[src/rtl/keypad_scanner.sv]
// Matrix keypad scanner: round-robin active-low row drive, two-flop column
// synchroniser, per-scan single-key detection and multi-scan debounce with
// registered key code and one-cycle press/release strobes.
module keypad_scanner #(
  parameter int NUM_ROWS       = 3,
  parameter int NUM_COLS       = 3,
  parameter int ROW_PERIOD     = 130000,
  parameter int DEBOUNCE_SCANS = 3,
  parameter int CODE_W         = 4
) (
  input  logic                hwclk,
  input  logic                rst_n,
  input  logic                scan_en,
  output logic [NUM_ROWS-1:0] row_n,
  input  logic [NUM_COLS-1:0] col_n,
  output logic [CODE_W-1:0]   key_code,
  output logic                key_valid,
  output logic                key_release,
  output logic                key_held
);

  localparam int CNT_W = $clog2(ROW_PERIOD);
  localparam int ROW_W = (NUM_ROWS > 1) ? $clog2(NUM_ROWS) : 1;
  localparam int STB_W = $clog2(DEBOUNCE_SCANS + 1);

  localparam logic [CNT_W-1:0]    CNT_LAST = CNT_W'(ROW_PERIOD - 1);
  localparam logic [ROW_W-1:0]    ROW_LAST = ROW_W'(NUM_ROWS - 1);
  localparam logic [STB_W-1:0]    STB_MAX  = STB_W'(DEBOUNCE_SCANS);
  localparam logic [NUM_ROWS-1:0] ROW_RST  = ~(NUM_ROWS'(1));

  // Number of pressed keys seen so far in a scan; only none/one/many matters.
  typedef enum logic [1:0] {
    HITS_NONE,
    HITS_ONE,
    HITS_MANY
  } hits_e;

  function automatic hits_e hits_add(input hits_e a, input hits_e b);
    if (a == HITS_NONE) return b;
    if (b == HITS_NONE) return a;
    return HITS_MANY;
  endfunction

  function automatic logic [NUM_ROWS-1:0] row_drive(input logic [ROW_W-1:0] idx);
    logic [NUM_ROWS-1:0] drv;
    drv = '1;
    for (int unsigned r = 0; r < NUM_ROWS; r++) begin
      if (idx == ROW_W'(r)) drv[r] = 1'b0;
    end
    return drv;
  endfunction

  logic [CNT_W-1:0]    cnt_q, cnt_d;
  logic [ROW_W-1:0]    row_idx_q, row_idx_d;
  logic [NUM_ROWS-1:0] row_n_q, row_n_d;
  logic [NUM_COLS-1:0] sync1_q, sync1_d, sync2_q, sync2_d;
  logic                en_q, en_d;
  hits_e               acc_hits_q, acc_hits_d;
  logic [CODE_W-1:0]   acc_code_q, acc_code_d;
  logic [CODE_W-1:0]   cand_q, cand_d;
  logic [STB_W-1:0]    stable_q, stable_d;
  logic [CODE_W-1:0]   key_code_q, key_code_d;
  logic                key_valid_q, key_valid_d;
  logic                key_release_q, key_release_d;

  hits_e               row_hits, tot_hits;
  logic [CODE_W-1:0]   row_code, sel_code, scan_result;
  logic [ROW_W-1:0]    row_next;

  // Pressed keys on the currently driven row, from the synchronised columns.
  always_comb begin
    row_hits = HITS_NONE;
    row_code = '0;
    for (int unsigned c = 0; c < NUM_COLS; c++) begin
      if (!sync2_q[c]) begin
        row_hits = (row_hits == HITS_NONE) ? HITS_ONE : HITS_MANY;
        row_code = CODE_W'(32'(row_idx_q) * 32'(NUM_COLS) + c + 32'd1);
      end
    end
  end

  // Row sequencing, scan accumulation, debounce and commit.
  always_comb begin
    cnt_d         = cnt_q;
    row_idx_d     = row_idx_q;
    row_n_d       = row_n_q;
    sync1_d       = col_n;
    sync2_d       = sync1_q;
    en_d          = scan_en;
    acc_hits_d    = acc_hits_q;
    acc_code_d    = acc_code_q;
    cand_d        = cand_q;
    stable_d      = stable_q;
    key_code_d    = key_code_q;
    key_valid_d   = 1'b0;
    key_release_d = 1'b0;
    row_next      = (row_idx_q == ROW_LAST) ? '0 : row_idx_q + ROW_W'(1);
    tot_hits      = hits_add(acc_hits_q, row_hits);
    sel_code      = (row_hits != HITS_NONE) ? row_code : acc_code_q;
    scan_result   = '0;

    if (!scan_en) begin
      row_n_d = '1;
    end else if (!en_q) begin
      // First enabled cycle after a freeze: re-drive the held row and start its
      // dwell from zero once the drive is actually on the pins; the partial
      // scan is dropped.
      cnt_d      = '0;
      acc_hits_d = HITS_NONE;
      acc_code_d = '0;
      row_n_d    = row_drive(row_idx_q);
    end else if (cnt_q == CNT_LAST) begin
      cnt_d     = '0;
      row_idx_d = row_next;
      row_n_d   = row_drive(row_next);
      if (row_idx_q == ROW_LAST) begin
        scan_result = (tot_hits == HITS_ONE) ? sel_code : '0;
        acc_hits_d  = HITS_NONE;
        acc_code_d  = '0;
        if (scan_result == cand_q) begin
          if (stable_q != STB_MAX) stable_d = stable_q + STB_W'(1);
        end else begin
          cand_d   = scan_result;
          stable_d = STB_W'(1);
        end
        if (stable_d == STB_MAX && cand_d != key_code_q) begin
          key_code_d    = cand_d;
          key_valid_d   = |cand_d;
          key_release_d = |key_code_q;
        end
      end else begin
        acc_hits_d = tot_hits;
        acc_code_d = sel_code;
      end
    end else begin
      cnt_d = cnt_q + CNT_W'(1);
    end
  end

  // State registers.
  always_ff @(posedge hwclk or negedge rst_n) begin
    if (!rst_n) begin
      cnt_q         <= '0;
      row_idx_q     <= '0;
      row_n_q       <= ROW_RST;
      sync1_q       <= '1;
      sync2_q       <= '1;
      en_q          <= 1'b1;
      acc_hits_q    <= HITS_NONE;
      acc_code_q    <= '0;
      cand_q        <= '0;
      stable_q      <= '0;
      key_code_q    <= '0;
      key_valid_q   <= 1'b0;
      key_release_q <= 1'b0;
    end else begin
      cnt_q         <= cnt_d;
      row_idx_q     <= row_idx_d;
      row_n_q       <= row_n_d;
      sync1_q       <= sync1_d;
      sync2_q       <= sync2_d;
      en_q          <= en_d;
      acc_hits_q    <= acc_hits_d;
      acc_code_q    <= acc_code_d;
      cand_q        <= cand_d;
      stable_q      <= stable_d;
      key_code_q    <= key_code_d;
      key_valid_q   <= key_valid_d;
      key_release_q <= key_release_d;
    end
  end

  assign row_n       = row_n_q;
  assign key_code    = key_code_q;
  assign key_valid   = key_valid_q;
  assign key_release = key_release_q;
  assign key_held    = |key_code_q;

endmodule
[config.mk]
export PLATFORM = asap7
export DESIGN_NAME = keypad_scanner
export DESIGN_NICKNAME = d
export VERILOG_FILES = /design/src/rtl/keypad_scanner.sv
export SDC_FILE = /design/constraint.sdc
export NUM_CORES = 1
export LEC_CHECK = 0
export ABC_AREA = 1
export BUFFER_PORTS_ARGS = -buffer_cell BUFx4_ASAP7_75t_R
export CORE_AREA = 1 1 14.5 14.7
export CORNER = BC
export CTS_CLUSTER_SIZE = 12
export DETAILED_ROUTE_END_ITERATION = 6
export DIE_AREA = 0 0 15.5 15.7
export GPL_ROUTABILITY_DRIVEN = 0
export PLACE_DENSITY_LB_ADDON = 0.15
export SETUP_SLACK_MARGIN = 15.0
export SYNTH_ARGS = -nofsm -noshare
export SYNTH_HDL_FRONTEND = slang
export SYNTH_SLANG_ARGS = --single-unit
[constraint.sdc]
# times in ps, capacitances in fF
create_clock -name hwclk -period 260 [get_ports hwclk]
set_input_delay 52 -clock hwclk [delete_from_list [all_inputs] [get_ports hwclk]]
set_output_delay 52 -clock hwclk [all_outputs]
set_load 1 [all_outputs]
==> impl_metrics.sql, run 1 <==
INSERT INTO impl_metrics (metric_group, metric, value, unit) VALUES
('outcome', 'run_status', 'finished, final reports clean', ''),
('min_path', 'timing.hold.worst.class', 'primary input to flip-flop', ''),
('clock_tree', 'max-clock-path-buffers', '2', ''),
('sta', 'post-route-period-util', '95.67', '%'),
('sta', 'setup_viol', '0', ''),
('logic_synthesis', 'yosys_register_bits', '47', ''),
('critical_path', 'crit_family', 'simple AND/OR/NAND/NOR gates', ''),
('floorplan', 'die_area', '243.4', 'sq um'),
('logic_synthesis', 'synth_sequential_area_ratio', '40.20', '%'),
('drt', 'drt_first_iter_violations', '51', ''),
('critical_path', 'minimum_setup_slack_among_reg_to_reg_paths', '11', 'ps'),
('sta', 'setup_total_negative_slack', '0', 'ps'),
('clock_tree', 'cts_tree', 'built', ''),
('floorplan', 'core_area', '181.5', 'sq um'),
('global_route', 'first_global_vias', '2724', ''),
('critical_path', 'critical_path_required', '293', 'ps'),
('sta', 'timing.final.hold_violations', '0', ''),
('logic_synthesis', 'synth_top_flop_cell', 'DFFASRHQNx1_ASAP7_75t_R', ''),
('clock_tree', 'clk-insertion-delay-late', '45', 'ps'),
('critical_path', 'worst-setup-path-type', 'flip-flop to flip-flop', ''),
('sta', 'max_clock_freq', '4020', 'MHz'),
('cells_and_area', 'antennaDiodeCount', '0', ''),
('cells_and_area', 'fin_util', '29.37', '%'),
('drt', 'ant_nets', '0', ''),
('power', 'power.density_cell_area', '9092', 'mW/mm^2'),
('power', 'peakVddDrop', '2.385', 'mV'),
('drt', 'avgRoutedWirePerCell', '1.604', 'um'),
('drt', 'detailroute.via_count', '2851', ''),
('clock_tree', 'ctsHoldBuffers', '0', ''),
('logic_synthesis', 'avgSynthCellArea', '0.1389', 'sq um'),
('clock_tree', 'cts.root.buffer_cell', 'BUFx4_ASAP7_75t_R', ''),
('critical_path', 'crit_path_max_incr_delay', '45', 'ps'),
('cells_and_area', 'commonest_non_fill_non_tap_cells_in_the_layout', '59 x INVx1_ASAP7_75t_R, 47 x DFFASRHQNx1_ASAP7_75t_R, 47 x TIEHIx1_ASAP7_75t_R', ''),
('cells_and_area', 'num-nets-final', '407', ''),
('global_route', 'first_pass_grt_wire_length', '1.339', 'mm'),
('cells_and_area', 'layout-area-overhead-vs-synth', '20.26', '%'),
('cells_and_area', 'post_route_cells_drive_above_1_share', '25.87', '%'),
('sta', 'fin_worst_skew', '3.172', 'ps'),
('cells_and_area', 'fillerInstances', '885', ''),
('placed_design', 'place_hpwl', '608.1', 'um'),
('logic_synthesis', 'synth.area.top_cells', 'DFFASRHQNx1_ASAP7_75t_R 40%, NOR2x1_ASAP7_75t_R 7.1%, INVx1_ASAP7_75t_R 5.8%', ''),
('sta', 'maxSlewHeadroom', '66.34', '%'),
('critical_path', 'crit_slowest_cell', 'DFFASRHQNx1_ASAP7_75t_R', ''),
('critical_path', 'start_kind', 'flip-flop', ''),
('logic_synthesis', 'yosysTopAreaCellShare', '40.20', '%'),
('drt', 'detail_route.first_pass.iterations', '4', ''),
('sta', 'finalCriticalPeriod', '248.7', 'ps'),
('sta', 'timing_max_transition_violations_final', '0', ''),
('floorplan', 'initial_core_utilization', '24.42', '%'),
('floorplan', 'num_rows', '50', ''),
('floorplan', 'io_pins', '16', ''),
('floorplan', 'die_height', '15.70', 'um'),
('logic_synthesis', 'synth.distinct_cells', '40', ''),
('global_route', 'globalRouteOverflowTotal', '0', ''),
('clock_tree', 'cts.clk_slew.worst_paths', '22', 'ps'),
('logic_synthesis', 'cells_after_synth', '319', ''),
('sta', 'worst_pin_slew', '107.7', 'ps'),
('critical_path', 'critPathBufInv', '2', ''),
('clock_tree', 'htreeDepth', '2', ''),
('drt', 'total_wire_length', '805', 'um'),
('global_route', 'track_usage', '4.297', '%'),
('cells_and_area', 'layout_commonest_cell', 'INVx1_ASAP7_75t_R', ''),
('sta', 'setup_slack', '11.27', 'ps'),
('critical_path', 'worstSetupEndpointType', 'flip-flop', ''),
('critical_path', 'arrival', '281', 'ps'),
('global_route', 'maximum_number_of_pins_on_one_net_before_global_route_repair', '48', ''),
('power', 'cellLeakagePower', '26.64', 'nW'),
('clock_tree', 'tritoncts.num_buffers', '5', ''),
('clock_tree', 'cts_sinks', '47', ''),
('sta', 'finalHoldWorstSlack', '8.349', 'ps'),
('sta', 'rsz0062_at_grt', 'yes', '');
-- synthesized netlist by cell type, types with 3 or more instances --
cell type and instances:
AO21x1_ASAP7_75t_R 19, AND3x1_ASAP7_75t_R 12, NAND2x1_ASAP7_75t_R 22, AND2x2_ASAP7_75t_R 13, XOR2x2_ASAP7_75t_R 8, AO32x1_ASAP7_75t_R 8, AOI21x1_ASAP7_75t_R 6, BUFx2_ASAP7_75t_R 4
INVx1_ASAP7_75t_R 59, OA22x2_ASAP7_75t_R 3, NOR3x1_ASAP7_75t_R 6, OAI21x1_ASAP7_75t_R 17, NAND2x2_ASAP7_75t_R 8, DFFASRHQNx1_ASAP7_75t_R 47, NAND3x1_ASAP7_75t_R 12, NOR2x1_ASAP7_75t_R 36
BUFx6f_ASAP7_75t_R 3, OA21x2_ASAP7_75t_R 6
-- where the power goes --
part           total (mW)  internal (mW)  switching, mW
clock network       0.178         0.0777          0.100
logic               0.111         0.0422         0.0690
registers           0.195          0.189        0.00669
total               0.485          0.309          0.176
-- sequential cells by signal (all words and copies together), names as in the netlist --
signal	cells
cnt_q	17
acc_code_q	4
cand_q	4
key_code	4
row_n	3
sync1_q	3
sync2_q	3
acc_hits_q	2
row_idx_q	2
stable_q	2
en_q	1
key_release	1
key_valid	1
-- metrics by stage --
step	power, mW	instances
after global routing	0.5053	502
final	0.4846	502
after CTS	0.4919	502
after floorplan	0.2840	365
after detailed placement	0.3060	484
after global placement	0.3061	484
-- area by class of cell --
| type | count | area [sq um] | share of cell area, % |
|---|---|---|---|
| inverters | 64 | 3.033 | 5.689 |
| repair buffers | 37 | 3.718 | 6.975 |
| clock buffers | 6 | 0.7436 | 1.395 |
| clock inverters | 2 | 0.1750 | 0.3282 |
| multi-input cells | 199 | 22.85 | 42.86 |
| flip-flops and latches | 47 | 17.82 | 33.42 |
| tie cells | 47 | 2.056 | 3.857 |
| well taps | 100 | 2.916 | 5.470 |
-- worst register-to-register path, stage delays in order (launching register included) --
cell,delay (ps)
DFFASRHQNx1_ASAP7_75t_R,45
BUFx6f_ASAP7_75t_R,17
NOR3x2_ASAP7_75t_R,18
NAND2x2_ASAP7_75t_R,15
OAI21x1_ASAP7_75t_R,23
NAND2x2_ASAP7_75t_R,21
INVx4_ASAP7_75t_R,8
NAND2x2_ASAP7_75t_R,11
XOR2x1_ASAP7_75t_R,19
NOR2x2_ASAP7_75t_R,13
NAND2x2_ASAP7_75t_R,22
NAND3x1_ASAP7_75t_R,14
NAND2x2_ASAP7_75t_R,11
-- path summary, 6_finish.rpt --
kind                            startpoint     endpoint  cells after the start
max in group asynchronous            rst_n   sync2_q[1]                      1
worst max register to register  sync2_q[0]  key_code[3]                     12
worst max-delay path            sync2_q[0]  key_code[3]                     12
worst min register to register  sync1_q[1]   sync2_q[1]                      1
worst min-delay path              col_n[0]   sync1_q[0]                      1
min in group asynchronous            rst_n     cnt_q[0]                      1
-- per-layer routing --
metal | global-route usage, % | up-vias | wire (um)
M7 | 0 | - | 0
M2 | 9.601 | 1620 | 342
M5 | 1.250 | 0 | 18
M3 | 8.708 | 76 | 411
M4 | 1.299 | 18 | 32
M1 | - | 1137 | -
M6 | 0 | 0 | 0
-- logic make-up (layout without fill, tap and decap cells) --
kind of cell,Yosys count,in the layout,share of synthesized area (%)
and+or+nand+nor,122,122,30.10
buffers and inverters,72,109,8.684
AOI/OAI and AO/OA,66,66,16.91
DFF,47,47,40.20
xor gates and xnor gates,11,11,4.013
other,1,47,0.09868
-- repair_timing --
| item | in CTS | in global routing |
|---|---|---|
| setup endpoints to repair | 8 | 8 |
| pin swaps | 14 | 12 |
| resized for setup | 2 | 3 |
| setup buffers | 10 | 0 |
(Power assumes the default switching activity.)
==> run 2: changes to the inputs <==
Settings changed: RECOVER_POWER set to 50.
==> impl_metrics.sql, run 2 (same netlist as run 1, synthesis figures left out) <==
INSERT INTO impl_metrics (metric_group, metric, value, unit) VALUES
('outcome', 'run_status', 'finished, final reports clean', ''),
('clock_tree', 'cts.root.buffer_cell', 'BUFx4_ASAP7_75t_R', ''),
('global_route', 'first_global_vias', '2724', ''),
('cells_and_area', 'layout_commonest_cell', 'INVx1_ASAP7_75t_R', ''),
('clock_tree', 'htreeDepth', '2', ''),
('clock_tree', 'tritoncts.num_buffers', '5', ''),
('clock_tree', 'max-clock-path-buffers', '2', ''),
('drt', 'routed_wl_m3', '411', 'um'),
('floorplan', 'die_w', '15.50', 'um'),
('clock_tree', 'clk-insertion-delay-late', '45', 'ps'),
('clock_tree', 'ctsHoldBuffers', '0', ''),
('global_route', 'maximum_number_of_pins_on_one_net_before_global_route_repair', '48', ''),
('drt', 'detailroute.via_count', '2851', ''),
('sta', 'fin_worst_skew', '3.172', 'ps'),
('floorplan', 'initial_core_utilization', '24.42', '%'),
('power', 'power.density_cell_area', '9097', 'mW/mm^2'),
('sta', 'max_clock_freq', '4020', 'MHz'),
('min_path', 'timing.hold.worst.class', 'primary input to flip-flop', ''),
('placed_design', 'numPortBuffers', '15', ''),
('cells_and_area', 'layout-area-overhead-vs-synth', '20.13', '%'),
('drt', 'total_wire_length', '805', 'um'),
('critical_path', 'start_kind', 'flip-flop', ''),
('global_route', 'first_pass_grt_wire_length', '1.339', 'mm'),
('sta', 'finalHoldWorstSlack', '8.349', 'ps'),
('sta', 'maxSlewHeadroom', '43.77', '%'),
('placed_design', 'place_hpwl', '608.1', 'um'),
('cells_and_area', 'fillerInstances', '887', ''),
('critical_path', 'critical_path_depth', '12', ''),
('sta', 'rsz0062_at_grt', 'yes', ''),
('critical_path', 'crit_slowest_cell', 'DFFASRHQNx1_ASAP7_75t_R', ''),
('drt', 'routed_via_density', '5.679', ''),
('sta', 'setup_viol', '0', ''),
('floorplan', 'core_area', '181.5', 'sq um'),
('critical_path', 'critPathBufInv', '2', ''),
('sta', 'timing_max_transition_violations_final', '0', ''),
('critical_path', 'cp_cell_sequence', 'BUFx6f, NOR3x2, NAND2x2, OAI21x1, NAND2x2, INVx4, NAND2x2, XOR2x1, NOR2x2, NAND2x2, NAND3x1, NAND2x2', ''),
('sta', 'finalCriticalPeriod', '248.7', 'ps'),
('floorplan', 'num_rows', '50', ''),
('critical_path', 'worst_r2r_path_depth', '12', ''),
('floorplan', 'die_height', '15.70', 'um'),
('clock_tree', 'cts_tree', 'built', ''),
('drt', 'drc', '0', ''),
('cells_and_area', 'post_route_cells_drive_above_1_share', '25.87', '%'),
('critical_path', 'crit_family', 'simple AND/OR/NAND/NOR gates', ''),
('floorplan', 'die_area', '243.4', 'sq um'),
('critical_path', 'crit_path_max_incr_delay', '45', 'ps'),
('power', 'cellLeakagePower', '26.58', 'nW'),
('min_path', 'hold_depth', '1', ''),
('drt', 'drt_first_iter_violations', '51', ''),
('global_route', 'globalRouteOverflowTotal', '0', ''),
('sta', 'post-route-period-util', '95.67', '%'),
('sta', 'timing.final.hold_violations', '0', ''),
('cells_and_area', 'num-nets-final', '407', ''),
('cells_and_area', 'antennaDiodeCount', '0', ''),
('drt', 'wl_m2', '342', 'um'),
('cells_and_area', 'largest_register_ff_count', '17', ''),
('drt', 'avgRoutedWirePerCell', '1.604', 'um'),
('run', 'cap_viol_max_count', '0', ''),
('cells_and_area', 'top_register', 'cnt_q', ''),
('drt', 'detail_route.first_pass.iterations', '4', ''),
('global_route', 'track_usage', '4.297', '%'),
('clock_tree', 'cts_sinks', '47', ''),
('drt', 'ant_nets', '0', ''),
('clock_tree', 'cts.clk_slew.worst_paths', '22', 'ps'),
('critical_path', 'critPathMostFrequentCell', 'NAND2x2_ASAP7_75t_R', ''),
('drt', 'm4WireLength', '32', 'um'),
('critical_path', 'worstSetupEndpointType', 'flip-flop', ''),
('floorplan', 'io_pins', '16', ''),
('cells_and_area', 'commonest_non_fill_non_tap_cells_in_the_layout', '59 x INVx1_ASAP7_75t_R, 47 x DFFASRHQNx1_ASAP7_75t_R, 47 x TIEHIx1_ASAP7_75t_R', ''),
('sta', 'worst_pin_slew', '179.9', 'ps'),
('critical_path', 'critical_path_required', '293', 'ps'),
('power', 'peakVddDrop', '2.385', 'mV'),
('critical_path', 'worst-setup-path-type', 'flip-flop to flip-flop', ''),
('critical_path', 'arrival', '281', 'ps'),
('critical_path', 'worst-path-max-fanout', '7', ''),
('sta', 'setup_total_negative_slack', '0', 'ps');
==> run 2: cell types whose count changed in the layout (fill, tap and decap cells not counted) <==
cell | before | now
BUFx2_ASAP7_75t_R | 0 | 2
BUFx4_ASAP7_75t_R | 20 | 18
==> run 2: repair_timing <==
item,4_1_cts,5_1_grt
endpoints found under the setup margin,8,8
setup buffers,10,0
pin swaps,14,12
resized for setup,2,3
==> run 2: worst reg2reg max path, delay by kind of cell (launching register included) <==
kind	cells	stage delay (ps)
AND/OR/NAND/NOR	8	124
flip-flops	1	45
buffers and inverters	2	25
XOR/XNOR	1	19
AO/OA/AOI/OAI	1	23
==> run 2: per-layer routing <==
metal	track usage [%]	part of all wire [%]	up-vias
M6	0	0	0
M2	9.601	42	1620
M7	0	0	-
M4	1.299	4.0	18
M1	-	-	1137
M3	8.708	51	76
M5	1.250	2.2	0
==> run 2: power by group <==
part | switching (mW) | leakage [nW] | internal [mW]
clock | 0.100 | 0.739 | 0.0777
combinational | 0.0690 | 20.7 | 0.0418
sequential | 0.00669 | 5.11 | 0.189
==> run 2: stage by stage <==
stage                     utilization, %  setup slack [ps]  cell area [sq um]  cells  total power, mW
final                              29.33             11.27              53.25    502           0.4844
after global routing               29.33             2.251              53.25    502           0.5051
after CTS                          29.27             10.55              53.13    502           0.4919
after floorplan                        -             21.69              46.34    365           0.2840
after global placement             28.14             3.006              51.07    484           0.3061
after detailed placement           28.14             3.051              51.07    484           0.3060
==> run 2: worst paths after layout <==
kind                            start           to  slack (ps)
setup / recovery           sync2_q[0]  key_code[3]          11
hold / removal               col_n[0]   sync1_q[0]           8
setup reg to reg           sync2_q[0]  key_code[3]          11
hold reg to reg            sync1_q[1]   sync2_q[1]          32
max in group asynchronous       rst_n   sync2_q[1]         152
min in group asynchronous       rst_n     cnt_q[0]          37
==> run 2: layout make-up <==
class / instances / area, sq um / share of cell area [%]
Inverter: 64 / 3.033 / 5.696
Tie cell: 47 / 2.056 / 3.861
Tap cell: 100 / 2.916 / 5.476
Multi-Input combinational cell: 199 / 22.85 / 42.91
Sequential cell: 47 / 17.82 / 33.46
Clock buffer: 6 / 0.7436 / 1.396
Clock inverter: 2 / 0.1750 / 0.3286
Timing Repair Buffer: 37 / 3.660 / 6.873
==> run 3: changes to the inputs <==
Settings changed: PLACE_DENSITY set to 0.44, PLACE_DENSITY_LB_ADDON 0.15 to not set.
Clock period 260 ps to 230 ps, I/O delays scaled along.
==> impl_metrics.sql, run 3 (same netlist as run 1, synthesis figures left out) <==
INSERT INTO impl_metrics (metric_group, metric, value, unit) VALUES
('cells_and_area', 'num-nets-final', '428', ''),
('cells_and_area', 'layout-area-overhead-vs-synth', '26.55', '%'),
('clock_tree', 'cts.clk_slew.worst_paths', '20', 'ps'),
('critical_path', 'critical_path.reg2reg.startpoint', 'row_idx_q[1]', ''),
('sta', 'max_clock_freq', '4077', 'MHz'),
('global_route', 'globalRouteOverflowTotal', '0', ''),
('run', 'cap_viol_max_count', '0', ''),
('global_route', 'maximum_number_of_pins_on_one_net_before_global_route_repair', '48', ''),
('critical_path', 'worstSetupEndpointType', 'flip-flop', ''),
('critical_path', 'worstSetupStartpoint', 'row_idx_q[1]', ''),
('drt', 'avgRoutedWirePerCell', '1.556', 'um'),
('drt', 'detailroute.via_count', '2926', ''),
('global_route', 'first_global_vias', '2916', ''),
('floorplan', 'core_area', '181.5', 'sq um'),
('sta', 'post-route-period-util', '106.7', '%'),
('clock_tree', 'cts_tree', 'built', ''),
('clock_tree', 'cts_sinks', '47', ''),
('drt', 'routed_via_density', '5.595', ''),
('critical_path', 'start_kind', 'flip-flop', ''),
('drt', 'total_wire_length', '814', 'um'),
('drt', 'drc', '0', ''),
('drt', 'wl_m2', '347', 'um'),
('critical_path', 'setup.worst_path.end', 'key_code[2]', ''),
('global_route', 'first_pass_grt_wire_length', '1.382', 'mm'),
('sta', 'timing_max_transition_violations_final', '0', ''),
('floorplan', 'die_height', '15.70', 'um'),
('clock_tree', 'clk-insertion-delay-late', '45', 'ps'),
('floorplan', 'initial_core_utilization', '24.42', '%'),
('sta', 'timing.final.hold_violations', '0', ''),
('floorplan', 'num_rows', '50', ''),
('cells_and_area', 'top_register', 'cnt_q', ''),
('critical_path', 'worst_r2r_path_depth', '11', ''),
('critical_path', 'arrival', '278', 'ps'),
('cells_and_area', 'post_route_cells_drive_above_1_share', '32.15', '%'),
('power', 'power.total', '0.5688', 'mW'),
('clock_tree', 'htreeDepth', '2', ''),
('power', 'p_int', '0.3735', 'mW'),
('power', 'peakVddDrop', '3.759', 'mV'),
('cells_and_area', 'commonest_non_fill_non_tap_cells_in_the_layout', '57 x INVx1_ASAP7_75t_R, 47 x DFFASRHQNx1_ASAP7_75t_R, 47 x TIEHIx1_ASAP7_75t_R', ''),
('critical_path', 'minimum_setup_slack_among_reg_to_reg_paths', '-15', 'ps'),
('cells_and_area', 'fin_util', '30.90', '%'),
('critical_path', 'critical_path_required', '263', 'ps'),
('outcome', 'run_status', 'finished with violations', ''),
('power', 'share_clk_of_total_power', '36.9', '%'),
('floorplan', 'die_area', '243.4', 'sq um'),
('power', 'cellLeakagePower', '29.57', 'nW'),
('drt', 'm4WireLength', '27', 'um'),
('placed_design', 'place_hpwl', '617.6', 'um'),
('sta', 'finalCriticalPeriod', '245.3', 'ps'),
('cells_and_area', 'antennaDiodeCount', '0', ''),
('cells_and_area', 'fillerInstances', '875', ''),
('sta', 'worst_pin_slew', '177.1', 'ps'),
('critical_path', 'worst_r2r_endpoint', 'key_code[2]', ''),
('clock_tree', 'cts.root.buffer_cell', 'BUFx4_ASAP7_75t_R', ''),
('min_path', 'hp-start', 'col_n[0]', ''),
('drt', 'detail_route.first_pass.iterations', '4', ''),
('critical_path', 'worst-path-max-fanout', '7', ''),
('sta', 'setup_slack', '-15.31', 'ps'),
('power', 'power.density_cell_area', '10140', 'mW/mm^2'),
('clock_tree', 'max-clock-path-buffers', '2', ''),
('floorplan', 'io_pins', '16', ''),
('min_path', 'timing.hold.worst.class', 'primary input to flip-flop', ''),
('sta', 'fin_worst_skew', '3.140', 'ps'),
('power', 'pwr-share-comb', '24.4', '%'),
('drt', 'drt_first_iter_violations', '59', ''),
('outcome', 'failed_checks', 'setup timing', ''),
('cells_and_area', 'layout_commonest_cell', 'INVx1_ASAP7_75t_R', ''),
('sta', 'rsz0062_at_grt', 'yes', ''),
('sta', 'maxSlewHeadroom', '44.65', '%'),
('critical_path', 'worst-setup-path-type', 'flip-flop to flip-flop', ''),
('power', 'seq_power_share', '38.7', '%'),
('global_route', 'track_usage', '4.417', '%'),
('drt', 'ant_nets', '0', ''),
('cells_and_area', 'largest_register_ff_count', '17', ''),
('power', 'sw_frac_of_total', '34.33', '%'),
('floorplan', 'die_w', '15.50', 'um'),
('clock_tree', 'tritoncts.num_buffers', '5', ''),
('placed_design', 'numPortBuffers', '15', ''),
('drt', 'routed_wl_m3', '418', 'um'),
('power', 'power.net_switching', '0.1953', 'mW'),
('sta', 'setup_viol', '8', '');
-- run 3: how the worst min path moves through the flow --
stage                             to  slack (ps)  cells after the start
final                     sync1_q[0]          15                      2
after global routing      sync1_q[0]          12                      2
after CTS                 sync1_q[0]           1                      1
after detailed placement  sync2_q[1]          32                      1
after global placement    sync2_q[1]          31                      1
after floorplan                 en_q          20                      0
-- run 3: worst max-delay path, stage by stage (launching register included) --
cell                     delay [ps]
DFFASRHQNx1_ASAP7_75t_R          58
INVx1_ASAP7_75t_R                20
NAND3x1_ASAP7_75t_R              15
OAI21x1_ASAP7_75t_R              11
AOI21x1_ASAP7_75t_R              30
INVx8_ASAP7_75t_R                 9
NAND2x2_ASAP7_75t_R              12
XOR2x1_ASAP7_75t_R               20
NOR2x2_ASAP7_75t_R               10
NAND2x2_ASAP7_75t_R              22
NAND3x1_ASAP7_75t_R              14
NAND2x2_ASAP7_75t_R               9
-- run 3: repair_timing --
item / in CTS / in global routing
hold endpoints to repair: 0 / 3
hold buffers: 0 / 3
endpoints found under the setup margin: 10 / 22
pin swaps: 11 / 8
setup buffers: 3 / 3
resized for setup: 2 / 15
-- run 3: power by group through the flow --
stage	clock network, mW	logic, mW	registers, mW
6_report	0.210	0.139	0.220
5_1_grt	0.225	0.147	0.221
4_1_cts	0.217	0.136	0.220
3_5_place_dp	0	0.129	0.228
3_3_place_gp	0	0.129	0.228
2_1_floorplan	0	0.0944	0.228
-- run 3: routing by layer --
layer	GRT usage (%)	vias to the layer above	part of all wire, %
M7	0	-	0
M6	0	0	0
M5	1.570	0	2.5
M4	1.058	19	3.3
M3	9.094	69	51
M2	9.702	1659	43
M1	-	1179	-
-- run 3: cell type report --
| class | instances | area (sq um) | area share [%] |
|---|---|---|---|
| clock buffers | 7 | 0.9185 | 1.638 |
| clock inverters | 1 | 0.07290 | 0.1300 |
| inverters | 64 | 3.076 | 5.485 |
| multi-input cells | 199 | 23.65 | 42.16 |
| flip-flops and latches | 47 | 17.82 | 31.77 |
| well taps | 100 | 2.916 | 5.199 |
| tie cells | 47 | 2.056 | 3.665 |
| repair buffers | 58 | 5.584 | 9.956 |
-- run 3: stage by stage --
stage | std cells | setup slack [ps] | instance area, sq um | setup TNS, ps | hold slack, ps
6_report | 523 | -15.31 | 56.09 | -89.36 | 14.99
5_1_grt | 523 | -26.26 | 56.09 | -175.3 | 11.95
4_1_cts | 517 | -17.74 | 54.92 | -109.7 | 1.261
3_5_place_dp | 506 | -17.67 | 53.48 | -95.36 | 31.88
3_3_place_gp | 506 | -16.09 | 53.48 | -89.58 | 31.47
2_1_floorplan | 365 | -7.163 | 46.71 | -38.25 | 20.21
